==> src/rtl/debounce_fsm_pkg.sv <==
// Shared state encoding for the switch debouncer and anything that decodes its state.
package debounce_fsm_pkg;

  localparam int unsigned STATE_W = 2;

  typedef enum logic [STATE_W-1:0] {
    ZERO  = 2'b00,
    WAIT1 = 2'b01,
    ONE   = 2'b10,
    WAIT0 = 2'b11
  } state_t;

  // Debounced level is high in the stable-high state and while confirming a release.
  function automatic logic level_of(input state_t s);
    return (s == ONE) || (s == WAIT0);
  endfunction

endpackage

==> src/rtl/debounce_fsm_if.sv <==
// Switch-side signal bundle: raw switch in, debounced level and rising tick out.
interface debounce_fsm_if;

  logic sw;
  logic db_level;
  logic db_tick;

  modport master (
    output sw,
    input  db_level,
    input  db_tick
  );

  modport slave (
    input  sw,
    output db_level,
    output db_tick
  );

endinterface

==> src/rtl/debounce_fsm_bit_synchronizer.sv <==
// Multi-flop synchroniser for a single asynchronous input bit; STAGES must be at least 2.
module bit_synchronizer #(
  parameter int unsigned STAGES = 2
) (
  input  logic clk,
  input  logic reset,
  input  logic d,
  output logic q
);

  logic [STAGES-1:0] chain;

  always_ff @(posedge clk or posedge reset) begin
    if (reset) begin
      chain <= '0;
    end else begin
      chain <= {chain[STAGES-2:0], d};
    end
  end

  assign q = chain[STAGES-1];

endmodule

==> src/rtl/debounce_fsm.sv <==
// Switch debouncer: synchronised input must hold for 2^CNT_W cycles before the level changes;
// a one-cycle Mealy tick marks each accepted rising transition.
module debounce_fsm
  import debounce_fsm_pkg::*;
#(
  parameter int unsigned CNT_W       = 21,
  parameter int unsigned SYNC_STAGES = 2
) (
  input  logic           clk,
  input  logic           reset,
  debounce_fsm_if.slave  bus
);

  logic             sw_s;
  state_t           state_reg;
  state_t           state_next;
  logic [CNT_W-1:0] cnt_reg;
  logic [CNT_W-1:0] cnt_next;
  logic             cnt_zero;
  logic             tick;

  bit_synchronizer #(
    .STAGES(SYNC_STAGES)
  ) u_sync (
    .clk   (clk),
    .reset (reset),
    .d     (bus.sw),
    .q     (sw_s)
  );

  assign cnt_zero = (cnt_reg == '0);

  always_ff @(posedge clk or posedge reset) begin
    if (reset) begin
      state_reg <= ZERO;
      cnt_reg   <= '0;
    end else begin
      state_reg <= state_next;
      cnt_reg   <= cnt_next;
    end
  end

  // Tick depends only on registered state, counter and the synchronised input,
  // so it is glitch-free with respect to the raw switch.
  always_comb begin
    state_next = state_reg;
    cnt_next   = cnt_reg;
    tick       = 1'b0;
    unique case (state_reg)
      ZERO: begin
        if (sw_s) begin
          state_next = WAIT1;
          cnt_next   = '1;
        end
      end
      WAIT1: begin
        if (!sw_s) begin
          state_next = ZERO;
        end else if (cnt_zero) begin
          state_next = ONE;
          tick       = 1'b1;
        end else begin
          cnt_next = cnt_reg - CNT_W'(1);
        end
      end
      ONE: begin
        if (!sw_s) begin
          state_next = WAIT0;
          cnt_next   = '1;
        end
      end
      WAIT0: begin
        if (sw_s) begin
          state_next = ONE;
        end else if (cnt_zero) begin
          state_next = ZERO;
        end else begin
          cnt_next = cnt_reg - CNT_W'(1);
        end
      end
      default: begin
        state_next = ZERO;
      end
    endcase
  end

  assign bus.db_level = level_of(state_reg);
  assign bus.db_tick  = tick;

endmodule

==> src/flat_wrapper.sv <==
// flat-port wrapper written by rule: the top's interface ports become plain ports
module debounce_fsm_flat import debounce_fsm_pkg::*;
#(
  parameter int unsigned CNT_W       = 21,
  parameter int unsigned SYNC_STAGES = 2
)
  (clk, reset, bus_sw, bus_db_level, bus_db_tick);
  debounce_fsm_if bus_i ();
  input  logic clk;
  input  logic reset;
  input wire logic [$bits(bus_i.sw)-1:0] bus_sw;
  output wire logic [$bits(bus_i.db_level)-1:0] bus_db_level;
  output wire logic [$bits(bus_i.db_tick)-1:0] bus_db_tick;
  assign bus_i.sw = bus_sw;
  assign bus_db_level = bus_i.db_level;
  assign bus_db_tick = bus_i.db_tick;
  debounce_fsm #(.CNT_W(CNT_W), .SYNC_STAGES(SYNC_STAGES)) u_core (.clk(clk), .reset(reset), .bus(bus_i));
endmodule
==> config.mk <==
export PLATFORM = asap7
export DESIGN_NAME = debounce_fsm_flat
export DESIGN_NICKNAME = d
export VERILOG_FILES = /design/src/rtl/debounce_fsm_pkg.sv /design/src/rtl/debounce_fsm_if.sv /design/src/rtl/debounce_fsm_bit_synchronizer.sv /design/src/rtl/debounce_fsm.sv /design/src/flat_wrapper.sv
export SDC_FILE = /design/constraint.sdc
export NUM_CORES = 1
export LEC_CHECK = 0
export ABC_AREA = 1
export BUFFER_PORTS_ARGS = -buffer_cell BUFx4_ASAP7_75t_R
export CAP_MARGIN = 20
export CORE_ASPECT_RATIO = 1.1
export CORE_MARGIN = 2
export CORE_UTILIZATION = 55
export CORNER = TC
export DETAILED_ROUTE_END_ITERATION = 10
export GPL_TIMING_DRIVEN = 0
export PLACE_DENSITY = 0.74
export SYNTH_ARGS = -nofsm -noshare
export SYNTH_HDL_FRONTEND = slang
export SYNTH_SLANG_ARGS = --single-unit
==> constraint.sdc <==
# times in ps, capacitances in fF
create_clock -name clk -period 430 [get_ports clk]
set_input_delay 86 -clock clk [delete_from_list [all_inputs] [get_ports clk]]
set_output_delay 86 -clock clk [all_outputs]
set_load 1 [all_outputs]
**Yosys cells after proc, flatten, opt, wreduce, memory -nomap -nowiden**

Index checks and enable logic that the tools add are counted.

- Reduce and logical (&&, ||, !) cells: 5
- Multiplexer cells: 16
- $add $sub $neg: 1
- Eq/ne operators: 9

Operators with widths:

| operator | number |
|---|---|
| $mux 21 | 5 |
| $pmux 21 s4 | 1 |
| $logic_not 21->1 | 1 |
| $sub 21x1->21 const B | 1 |
| $mux 2 | 6 |
| $ne 2x2->1 const B | 4 |
| $pmux 2 s4 | 1 |
| $reduce_and 4->1 | 2 |
| $ne 3x2->1 const B | 2 |
| $eq 2x2->1 const B | 2 |
| $mux 1 | 3 |
| $eq 2x1->1 const B | 1 |
| $logic_not 2->1 | 1 |
| $logic_or 1x1->1 | 1 |

- Flip-flop bits (word level): 25
- Output and inout bits: 2
- Input port bits: 3

**Longest topological paths before layout**

Gate-level depths: netlist (run 1).

- Depth after elaboration: 4
- Mapped depth: 8

**Hierarchy**

A second synthesis (run 1) with hierarchy kept.

- Cells, all modules: 193
- Area total of the unflattened synthesis: 26.492 µm²

By module, submodules not included:

| module | instances | cells each | area each (µm²) | sequential area each (µm²) |
|---|---|---|---|---|
| debounce_fsm | 1 | 187 | 25.471 | 8.719 |
| bit_synchronizer | 1 | 6 | 1.021 | 0.758 |

**Least setup slack after synthesis (run 1)**

OpenSTA, ideal clock, no wires.

- Path type: register -> output
- Start point: reg u_core.cnt_reg[0]
- End point: out bus_db_tick
- Buffers on the path: 1
- Cell stages (with the launch flop): 7
- Slack: 99.7 ps
- Arrival: 244.3 ps
- Required time: 344.0 ps
- Cell sequence: DFFASRHQNx1 NAND2x2 NOR2x2 NAND3x2 NOR3x2 BUFx2 AND3x1

- Cells in the longest elaborated chain, start to end: 4

RTL lines:

| element | RTL line | text |
|---|---|---|
| start, declared | debounce_fsm.sv:17 | `logic [CNT_W-1:0] cnt_reg;` |
| start signal, assigned | debounce_fsm.sv:39 | `cnt_reg <= cnt_next;` |
| $logic_not 21->1 | debounce_fsm.sv:31 | `assign cnt_zero = (cnt_reg == '0);` |
| $mux 1 | debounce_fsm.sv:59 | `end else if (cnt_zero) begin` |
| $mux 1 | debounce_fsm.sv:57 | `if (!sw_s) begin` |
| $mux 1 | debounce_fsm.sv:49 | `unique case (state_reg)` |
| end, declared | flat_wrapper.sv:13 | `output wire logic [$bits(bus_i.db_tick)-1:0] bus_db_tick;` |

No other way between the ends.

**Worst setup path in the final report (run 1)**

- Start point: reg u_core.cnt_reg[16]
- End point: out bus_db_tick

Same word-level chain as after synthesis.

==> impl_metrics.csv, run 1 <==
group,metric,value,unit
pwr,p_per_area,4940,nW/um^2
pwr,p_leak,19.9,nW
sta,finClkSkew,5.29,ps
sta,max_freq,2460,MHz
final_layout,layout-drive-gt1-share,0.197,
hold_path,hold_path.class,"in2reg",
yosys,syn_area_per_cell,0.134,sq um
floorplanning,die_w,10.8,microns
route,routed_wl,461,microns
worst_setup_path,cpMaxStageDelayCell,"DFFASRHQNx1",
route,route.detailed.drc,0,
yosys,synthArstFlopShare,1.00,
grt,track_usage,0.0489,
worst_setup_path,timing.critical_path.buf_inv,1,
sta,setup_viol,0,
placed_design,dp.cells,289,
sta,setup_ws,24.0,ps
worst_setup_path,critPathTopFamily,"simple AND/OR/NAND/NOR gates",
grt,grt_pass1_vias,1720,
placed_design,placed_area,30.8,sq um
worst_setup_path,required,344,ps
clocking,post_cts_resized,0,
placed_design,place_ws,55.7,ps
yosys,yosys.area.top_type,"DFFASRHQNx1",
yosys,netlist_area,27.8,sq um
clocking,h-tree-depth,1,
clocking,cts.sinks,25,
clocking,cts_root_buf,"BUFx2",
placed_design,place.gp.congestion,0.525,
route,drt_iter0_drc,21,
final_layout,antennaDiodeCount,0,
clocking,cts_tree,"done",
grt,grt_start_max_net_pins,26,
sta,whs,33.5,ps
route,wl_per_cell,1.55,microns
floorplanning,pin_count,5,
route,viasPerCell,5.93,
clocking,clockBufferDepth,2,
flow_run,cap_violations,0,
sta,rsz0062_at_grt,"false",
final_layout,nNetsFinal,248,
yosys,synthFlopType,"DFFASRHQNx1",
sta,finalCriticalPeriod,406,ps
route,drtPass1Iterations,2,
final_layout,stdcell_area,31.7,sq um
yosys,yosysSeqAreaShare,0.341,
yosys,synthCells,207,
sta,tightest_slew,225,ps
floorplanning,design.die.area,123,sq um
final_layout,fin_util,0.650,
final_layout,stdcell_count,298,
final_layout,largest_reg_flops,21,
pwr,ir_drop,1.07,mV
final_layout,area_growth,14.1,%
yosys,synth_top_area_frac,0.341,
route,vias,1767,
floorplanning,rows,27,
sta,max_slew_margin,0.298,
yosys,synth_area_leaders,"DFFASRHQNx1 (34%), OAI21x1 (18%), NOR2x1 (8.2%)",
grt,grt_use_m4,0.00935,
status,status,"finished, final reports clean",
worst_setup_path,crit_chain,"AND2x2, AND2x2, NAND2x1, NOR3x2, AND3x1, BUFx4",
worst_setup_path,crit_top_cell,"AND2x2",
worst_setup_path,startpoint_type,"register",
pwr,finalPower,157,uW
worst_setup_path,critical_path_class,"reg2out",
sta,period_share,0.944,
worst_setup_path,cp.arrival,320,ps
clocking,clk_pin_slew_worst_paths,45,ps
grt,grt.m2_usage,0.104,
clocking,insertion_delay,52,ps
worst_setup_path,cp_slowest_stage_delay,84,ps
grt,grt_pass1_wl,785,microns
yosys,synth.most_common_cell,"OAI21x1",
sta,setup_tns,0,ps
clocking,numCtsBuffers,3,
floorplanning,core-area,48.8,sq um
floorplanning,die_h,11.5,microns
worst_setup_path,cp_max_fo,13,
route,drtAntennaViolNets,0,
grt,overflow,0,
floorplanning,initial_core_util,0.570,
grt,top_usage_layer,"M3",
yosys,ys_ff_latch,25,
yosys,ys_warn_count,1,
sta,hold_violations,0,
yosys,ys_types,24,
yosys,synth_common_cells,"OAI21x1 (42), INVx1 (32), NOR2x1 (26)",
placed_design,hpwl,341,microns
sta,drv_slew,0,
grt,grtUsagem3,0.107,
placed_design,io_buffers,4,
worst_setup_path,cp-end-kind,"primary output",
[report_power, final]
part / leakage [nW] / internal [mW] / switching (mW)
registers: 4.62 / 0.0634 / 0.00742
logic: 14.7 / 0.0184 / 0.0285
clock network: 0.512 / 0.0170 / 0.0219
[worst register-to-register path, stage by stage, from the launching register on]
cell	delay, ps
DFFASRHQNx1	84
AND2x2	40
AND2x2	28
NAND2x1	18
NOR3x2	43
NOR2x2	27
INVx4	22
BUFx12f	28
OAI21x1	16
[cell type report]
| cell class | instances | area (sq um) |
|---|---|---|
| inverters | 33 | 1.49 |
| clock buffers | 4 | 0.423 |
| repair buffers | 10 | 0.933 |
| flip-flops and latches | 25 | 9.48 |
| fillers | 288 | 17.1 |
| plain buffers | 6 | 0.642 |
| well taps | 54 | 1.57 |
| multi-input cells | 141 | 16.1 |
| tie cells | 25 | 1.09 |
[placed cells by master, fill, tap and decap left out, drive strengths merged]
master      n
AND2        4
OAI21      42
BUF        20
OA21        2
NAND2      24
AOI21       9
XOR2       12
NOR2       30
AO21        1
INV        33
XNOR2       1
DFFASRHQN  25
TIEHI      25
NOR3        3
AOI211      1
AND3        7
NAND3       5
[per-layer routing]
layer | vias up | wire length (microns) | part of all wire
M2 | 997 | 175 | 0.38
M1 | 698 | - | -
M7 | - | 0 | 0
M3 | 63 | 257 | 0.56
M6 | 0 | 0 | 0
M5 | 0 | 7 | 0.015
M4 | 9 | 20 | 0.043
[worst paths after layout]
path	cells after the start	startpoint	end	slack [ps]
worst max-delay path	6	u_core.cnt_reg[16]	bus_db_tick	24
worst min-delay path	1	bus_sw	u_core.u_sync.chain[0]	33
worst max register to register	8	u_core.cnt_reg[16]	u_core.cnt_reg[2]	108
worst min register to register	1	u_core.u_sync.chain[0]	u_core.u_sync.chain[1]	47
max in group asynchronous	2	reset	u_core.cnt_reg[11]	300
min in group asynchronous	2	reset	u_core.cnt_reg[0]	88
[cell families after synthesis]
logic type                Yosys count  synth area share
buffers and inverters              40            0.0792
AOI/OAI and AO/OA                  55             0.231
xor gates and xnor gates           13            0.0750
other                               1           0.00157
DFF                                25             0.341
and+or+nand+nor                    73             0.273
[timing repair]
item                                    in CTS  in global routing
hold buffers                                 0                  0
endpoints found under the setup margin       1                  1
setup buffers                                4                  2
Power figures use the tool's default switching activity.
==> run 2, diff against run 1 <==
--- a/config.mk
+++ b/config.mk
@@ -15,6 +15,7 @@
 export DETAILED_ROUTE_END_ITERATION = 10
 export GPL_TIMING_DRIVEN = 0
 export PLACE_DENSITY = 0.74
+export RECOVER_POWER = 25
 export SYNTH_ARGS = -nofsm -noshare
 export SYNTH_HDL_FRONTEND = slang
 export SYNTH_SLANG_ARGS = --single-unit
==> constraint.sdc (replaced) <==
# times in ps, capacitances in fF
create_clock -name clk -period 470 [get_ports clk]
set_input_delay 94 -clock clk [delete_from_list [all_inputs] [get_ports clk]]
set_output_delay 94 -clock clk [all_outputs]
set_load 1 [all_outputs]
==> run 2 against run 1 <==
  * Combinational power is 15% lower
  * Clock power fell by 8.5%
  * Clock-buffer cell count is the same
  * Global-route usage down 0.068 points
  * Sequential cell count did not move
  * Highest routed layer unchanged
==> impl_metrics.csv, run 2 (same netlist as run 1, synthesis figures left out) <==
group,metric,value,unit
clocking,hold_buffers,0,
clocking,post-cts-setup-buffers,0,
sta,finalCriticalPeriod,446,ps
sta,period_share,0.950,
hold_path,hp-start,"bus_sw",
final_layout,fillers,288,
sta,max_slew_margin,0.303,
worst_setup_path,critical_path_class,"reg2out",
worst_setup_path,reg2reg_slack,163,ps
pwr,p_per_area,4510,nW/um^2
clocking,cts_tree,"done",
route,wl_per_cell,1.57,microns
route,route.detailed.drc,0,
clocking,clockBufferDepth,2,
clocking,cts.sinks,25,
sta,setup_tns,0,ps
worst_setup_path,cp_max_fo,10,
final_layout,antennaDiodeCount,0,
worst_setup_path,r2r_cells,8,
placed_design,placed_area,30.8,sq um
grt,track_usage,0.0482,
worst_setup_path,cp-end-kind,"primary output",
pwr,p_leak,19.3,nW
placed_design,hpwl,341,microns
floorplanning,pin_count,5,
placed_design,place.gp.congestion,0.525,
worst_setup_path,reg2reg_from,"u_core.cnt_reg[0]",
final_layout,nNetsFinal,243,
route,viasPerCell,5.91,
route,drtPass1Iterations,4,
sta,finClkSkew,5.14,ps
route,drtAntennaViolNets,0,
placed_design,io_buffers,4,
pwr,ir_drop,0.954,mV
final_layout,layout-drive-gt1-share,0.180,
floorplanning,core-area,48.8,sq um
final_layout,stdcell_area,31.3,sq um
grt,grt_pass1_vias,1693,
final_layout,multi_input_area,16.1,sq um
clocking,numCtsBuffers,3,
final_layout,area_growth,12.4,%
floorplanning,initial_core_util,0.570,
floorplanning,die_w,10.8,microns
worst_setup_path,cp.arrival,352,ps
final_layout,layout_common_cells,"OAI21x1 (42), INVx1 (32), NOR2x1 (26), DFFASRHQNx1 (25), TIEHIx1 (25)",
final_layout,final_common_cell,"OAI21x1",
worst_setup_path,r2r_end,"u_core.cnt_reg[2]",
clocking,clk_pin_slew_worst_paths,45,ps
clocking,cts_root_buf,"BUFx2",
worst_setup_path,required,376,ps
sta,tightest_slew,223,ps
route,drt_iter0_drc,20,
clocking,insertion_delay,52,ps
route,vias,1733,
sta,setup_viol,0,
route,routed_wl,459,microns
worst_setup_path,startpoint_type,"register",
status,status,"finished, final reports clean",
floorplanning,design.die.area,123,sq um
grt,grt_pass1_wl,775,microns
floorplanning,die_h,11.5,microns
final_layout,regArea,9.48,sq um
sta,max_freq,2240,MHz
final_layout,largest_reg_flops,21,
hold_path,hold_path.class,"in2reg",
sta,drv_slew,0,
grt,overflow,0,
clocking,post_cts_resized,0,
hold_path,hold_end,"u_core.u_sync.chain[0]",
grt,grt_start_max_net_pins,26,
hold_path,hold_depth,1,
floorplanning,rows,27,
sta,rsz0062_at_grt,"false",
clocking,h-tree-depth,1,
sta,hold_violations,0,
flow_run,cap_violations,0,
run 2: changes by cell type in the layout (fill, tap and decap cells not counted), sizes merged:
cell,previous run,this run
BUF,20,15
run 2: worst max path at each step:
stage	start	cells past startpoint	slack (ps)	to
floorplan	u_core.cnt_reg[0]	6	132	bus_db_tick
global placement	u_core.cnt_reg[0]	7	89	bus_db_tick
detailed placement	u_core.cnt_reg[0]	7	88	bus_db_tick
CTS	u_core.cnt_reg[0]	7	22	bus_db_tick
global route	u_core.cnt_reg[0]	7	10	bus_db_tick
finish	u_core.cnt_reg[0]	7	24	bus_db_tick
run 2: layout make-up:
class / count / area share
well taps: 54 / 0.0504
flip-flops and latches: 25 / 0.303
tie cells: 25 / 0.0350
repair buffers: 4 / 0.0131
inverters: 33 / 0.0476
multi-input cells: 141 / 0.514
plain buffers: 7 / 0.0229
clock buffers: 4 / 0.0135
run 2: per-stage QoR:
step / cells / worst slack (ps) / hold slack [ps] / util / power [mW]
finish: 293 / 23.6 / 41.8 / 0.640 / 0.141
global route: 293 / 9.56 / 37.8 / 0.640 / 0.146
CTS: 293 / 21.9 / 41.3 / 0.640 / 0.141
detailed placement: 289 / 87.7 / 49.4 / 0.632 / 0.107
global placement: 289 / 88.9 / 46.9 / 0.632 / 0.107
floorplan: 231 / 132 / 46.6 / - / 0.103
run 2: report_power, final:
part           switching (mW)  internal [mW]
combinational          0.0247         0.0151
clock                  0.0200         0.0155
sequential            0.00763         0.0580
total                  0.0523         0.0886
run 2: critical path, cell delays in order (launching register included):
cell and delay (ps):
DFFASRHQNx1 88, NAND2x2 34, NOR2x2 30, NAND3x2 28
NOR3x2 24, BUFx2 43, AND3x1 24, BUFx4 25
run 2: per-layer routing:
layer,routed length [microns],GRT usage,vias up,part of all wire
M1,-,-,688,-
M2,178,0.104,974,0.39
M3,250,0.105,62,0.54
M4,19,0.00935,9,0.041
M5,10,0.0130,0,0.022
M6,0,0,0,0
M7,0,0,-,0
==> run 3, diff against run 2 <==
--- a/config.mk
+++ b/config.mk
@@ -5,7 +5,6 @@
 export SDC_FILE = /design/constraint.sdc
 export NUM_CORES = 1
 export LEC_CHECK = 0
-export ABC_AREA = 1
 export BUFFER_PORTS_ARGS = -buffer_cell BUFx4_ASAP7_75t_R
 export CAP_MARGIN = 20
 export CORE_ASPECT_RATIO = 1.1
==> run 3 against run 2 <==
  * Non-clock buffer count fell by 1
  * Power fell by 31%
  * Die area fell by 13%
  * Synthesized area fell by 21%
  * Largest cell class unchanged
==> impl_metrics.csv, run 3 <==
group,metric,value,unit
status,status,"finished, final reports clean",
yosys,synthArstFlopShare,1.00,
pwr,ir_drop,0.969,mV
placed_design,place.gp.congestion,0.508,
final_layout,nNetsFinal,197,
sta,max_freq,2350,MHz
final_layout,fillers,219,
yosys,yosysSeqAreaShare,0.429,
pwr,finalPower,96.9,uW
clocking,clk_pin_slew_worst_paths,42,ps
route,viasPerCell,6.50,
grt,track_usage,0.0471,
route,drtAntennaViolNets,0,
floorplanning,core-area,38.5,sq um
hold_path,hold_depth,1,
yosys,ys_warn_count,1,
floorplanning,die_w,10.0,microns
sta,period_share,0.907,
grt,grt_pass1_vias,1460,
yosys,synthFlopType,"DFFASRHQNx1",
sta,drv_slew,0,
yosys,yosys.area.top_type,"DFFASRHQNx1",
final_layout,final_common_cell,"INVx1",
grt,grt_pass1_wl,655,microns
clocking,numCtsBuffers,3,
floorplanning,die_h,10.6,microns
clocking,h-tree-depth,1,
floorplanning,initial_core_util,0.573,
final_layout,layout-drive-gt1-share,0.233,
grt,grt_start_max_net_pins,26,
placed_design,io_buffers,4,
final_layout,largest_reg_flops,21,
sta,hold_violations,0,
grt,overflow,0,
clocking,post_cts_resized,0,
pwr,p_per_area,3840,nW/um^2
yosys,ys_types,27,
worst_setup_path,cp-end-kind,"primary output",
sta,setup_tns,0,ps
final_layout,antennaDiodeCount,0,
yosys,synth_top_area_frac,0.429,
worst_setup_path,critPathTopFamily,"simple AND/OR/NAND/NOR gates",
clocking,cts_root_buf,"BUFx2",
yosys,synth_area_leaders,"DFFASRHQNx1 (43%), AND3x1 (8.7%), AOI21x1 (6.3%)",
floorplanning,design.die.area,107,sq um
worst_setup_path,crit_top_cell,"AND3x1",
route,drtPass1Iterations,2,
yosys,synth_common_cells,"INVx1 (27), DFFASRHQNx1 (25), AND3x1 (22)",
route,drt_iter0_drc,27,
pwr,p_leak,19.2,nW
route,route.detailed.drc,0,
worst_setup_path,cp.depth,6,
worst_setup_path,cp.arrival,332,ps
flow_run,cap_violations,0,
final_layout,area_growth,14.3,%
floorplanning,pin_count,5,
worst_setup_path,startpoint_type,"register",
sta,finalCriticalPeriod,426,ps
yosys,syn_area_per_cell,0.137,sq um
placed_design,hpwl,293,microns
sta,tightest_slew,215,ps
worst_setup_path,critical_path_class,"reg2out",
route,vias,1566,
clocking,hold_buffers,0,
sta,max_slew_margin,0.329,
clocking,cts.sinks,25,
worst_setup_path,crit_chain,"AND4x2, AND3x1, BUFx6f, AND3x1, AND3x1, BUFx4",
sta,rsz0062_at_grt,"false",
route,wl_per_cell,1.65,microns
hold_path,hold_path.class,"in2reg",
worst_setup_path,required,376,ps
sta,finClkSkew,5.08,ps
route,routed_wl,397,microns
final_layout,layout_common_cells,"INVx1 (27), DFFASRHQNx1 (25), TIEHIx1 (25), AND3x1 (22), OA21x2 (13)",
worst_setup_path,timing.critical_path.buf_inv,2,
sta,setup_viol,0,
yosys,netlist_area,22.1,sq um
clocking,insertion_delay,51,ps
yosys,synth.most_common_cell,"INVx1",
yosys,synthCells,161,
clocking,cts_tree,"done",
worst_setup_path,cp_slowest_stage_delay,84,ps
worst_setup_path,cpMaxStageDelayCell,"DFFASRHQNx1",
worst_setup_path,r2r_cells,7,
floorplanning,rows,24,
yosys,ys_ff_latch,25,
clocking,post-cts-setup-buffers,0,
clocking,clockBufferDepth,2,
worst_setup_path,cp_max_fo,7,
==> run 3: cell count changes in the layout (fill, tap and decap cells not counted), sizes merged, moves of 9 or more <==
| cell | delta |
|---|---|
| AND3 | +15 |
| AND4 | +9 |
| NAND2 | -17 |
| NOR2 | -30 |
| OA21 | +11 |
| OAI21 | -35 |
| XOR2 | -10 |
==> run 3: where the power goes <==
| part | internal (mW) | switching (mW) |
|---|---|---|
| Clock | 0.00872 | 0.0187 |
| Combinational | 0.00533 | 0.00884 |
| Sequential | 0.0537 | 0.00157 |
| Total | 0.0678 | 0.0291 |
==> run 3: final timing paths <==
path                                        start                      to  slack, ps
setup / recovery                u_core.cnt_reg[4]             bus_db_tick         44
hold / removal                             bus_sw  u_core.u_sync.chain[0]         44
setup reg to reg                u_core.cnt_reg[4]      u_core.cnt_reg[16]        156
hold reg to reg            u_core.u_sync.chain[0]  u_core.u_sync.chain[1]         47
max in group asynchronous                   reset      u_core.cnt_reg[16]        334
min in group asynchronous                   reset       u_core.cnt_reg[7]        100
==> run 3: worst register-to-register path: stages, from the launching register on <==
cell and delay (ps):
DFFASRHQNx1 84, AND4x2 57, AND3x1 32, BUFx6f 22
AO21x2 34, BUFx6f 29, OR3x1 20, OA21x2 22
==> run 3: layout make-up <==
type / count / area [sq um] / share of cell area
Multi-Input combinational cell: 101 / 10.5 / 0.416
Sequential cell: 25 / 9.48 / 0.376
Tap cell: 48 / 1.40 / 0.0555
Inverter: 28 / 1.28 / 0.0509
Tie cell: 25 / 1.09 / 0.0434
Buffer: 6 / 0.773 / 0.0306
Timing Repair Buffer: 4 / 0.408 / 0.0162
Clock buffer: 4 / 0.292 / 0.0116
==> run 3: cells by family after synthesis <==
| family | after synthesis | share of synthesized area |
|---|---|---|
| other cells | 1 | 0.00198 |
| buf+inv | 34 | 0.0931 |
| simple gates | 53 | 0.228 |
| xor+xnor | 3 | 0.0218 |
| compound gates | 45 | 0.226 |
| flops | 25 | 0.429 |
==> run 3: stage by stage <==
stage	instance area (sq um)	utilization	instances	hold WS [ps]	setup slack, ps
after CTS	25.2	0.655	241	43.5	45.5
after global routing	25.2	0.655	241	40.4	35.5
after floorplan	23.1	-	185	46.6	148
final	25.2	0.655	241	44.3	43.8
after global placement	24.9	0.648	237	48.4	114
after detailed placement	24.9	0.648	237	49.0	109
==> run 3: per-layer routing <==
layer | global-route usage | wire, microns
M3 | 0.104 | 219
M5 | 0.0130 | 6
M2 | 0.0981 | 138
M7 | 0 | 0
M6 | 0 | 0
M4 | 0.0114 | 32
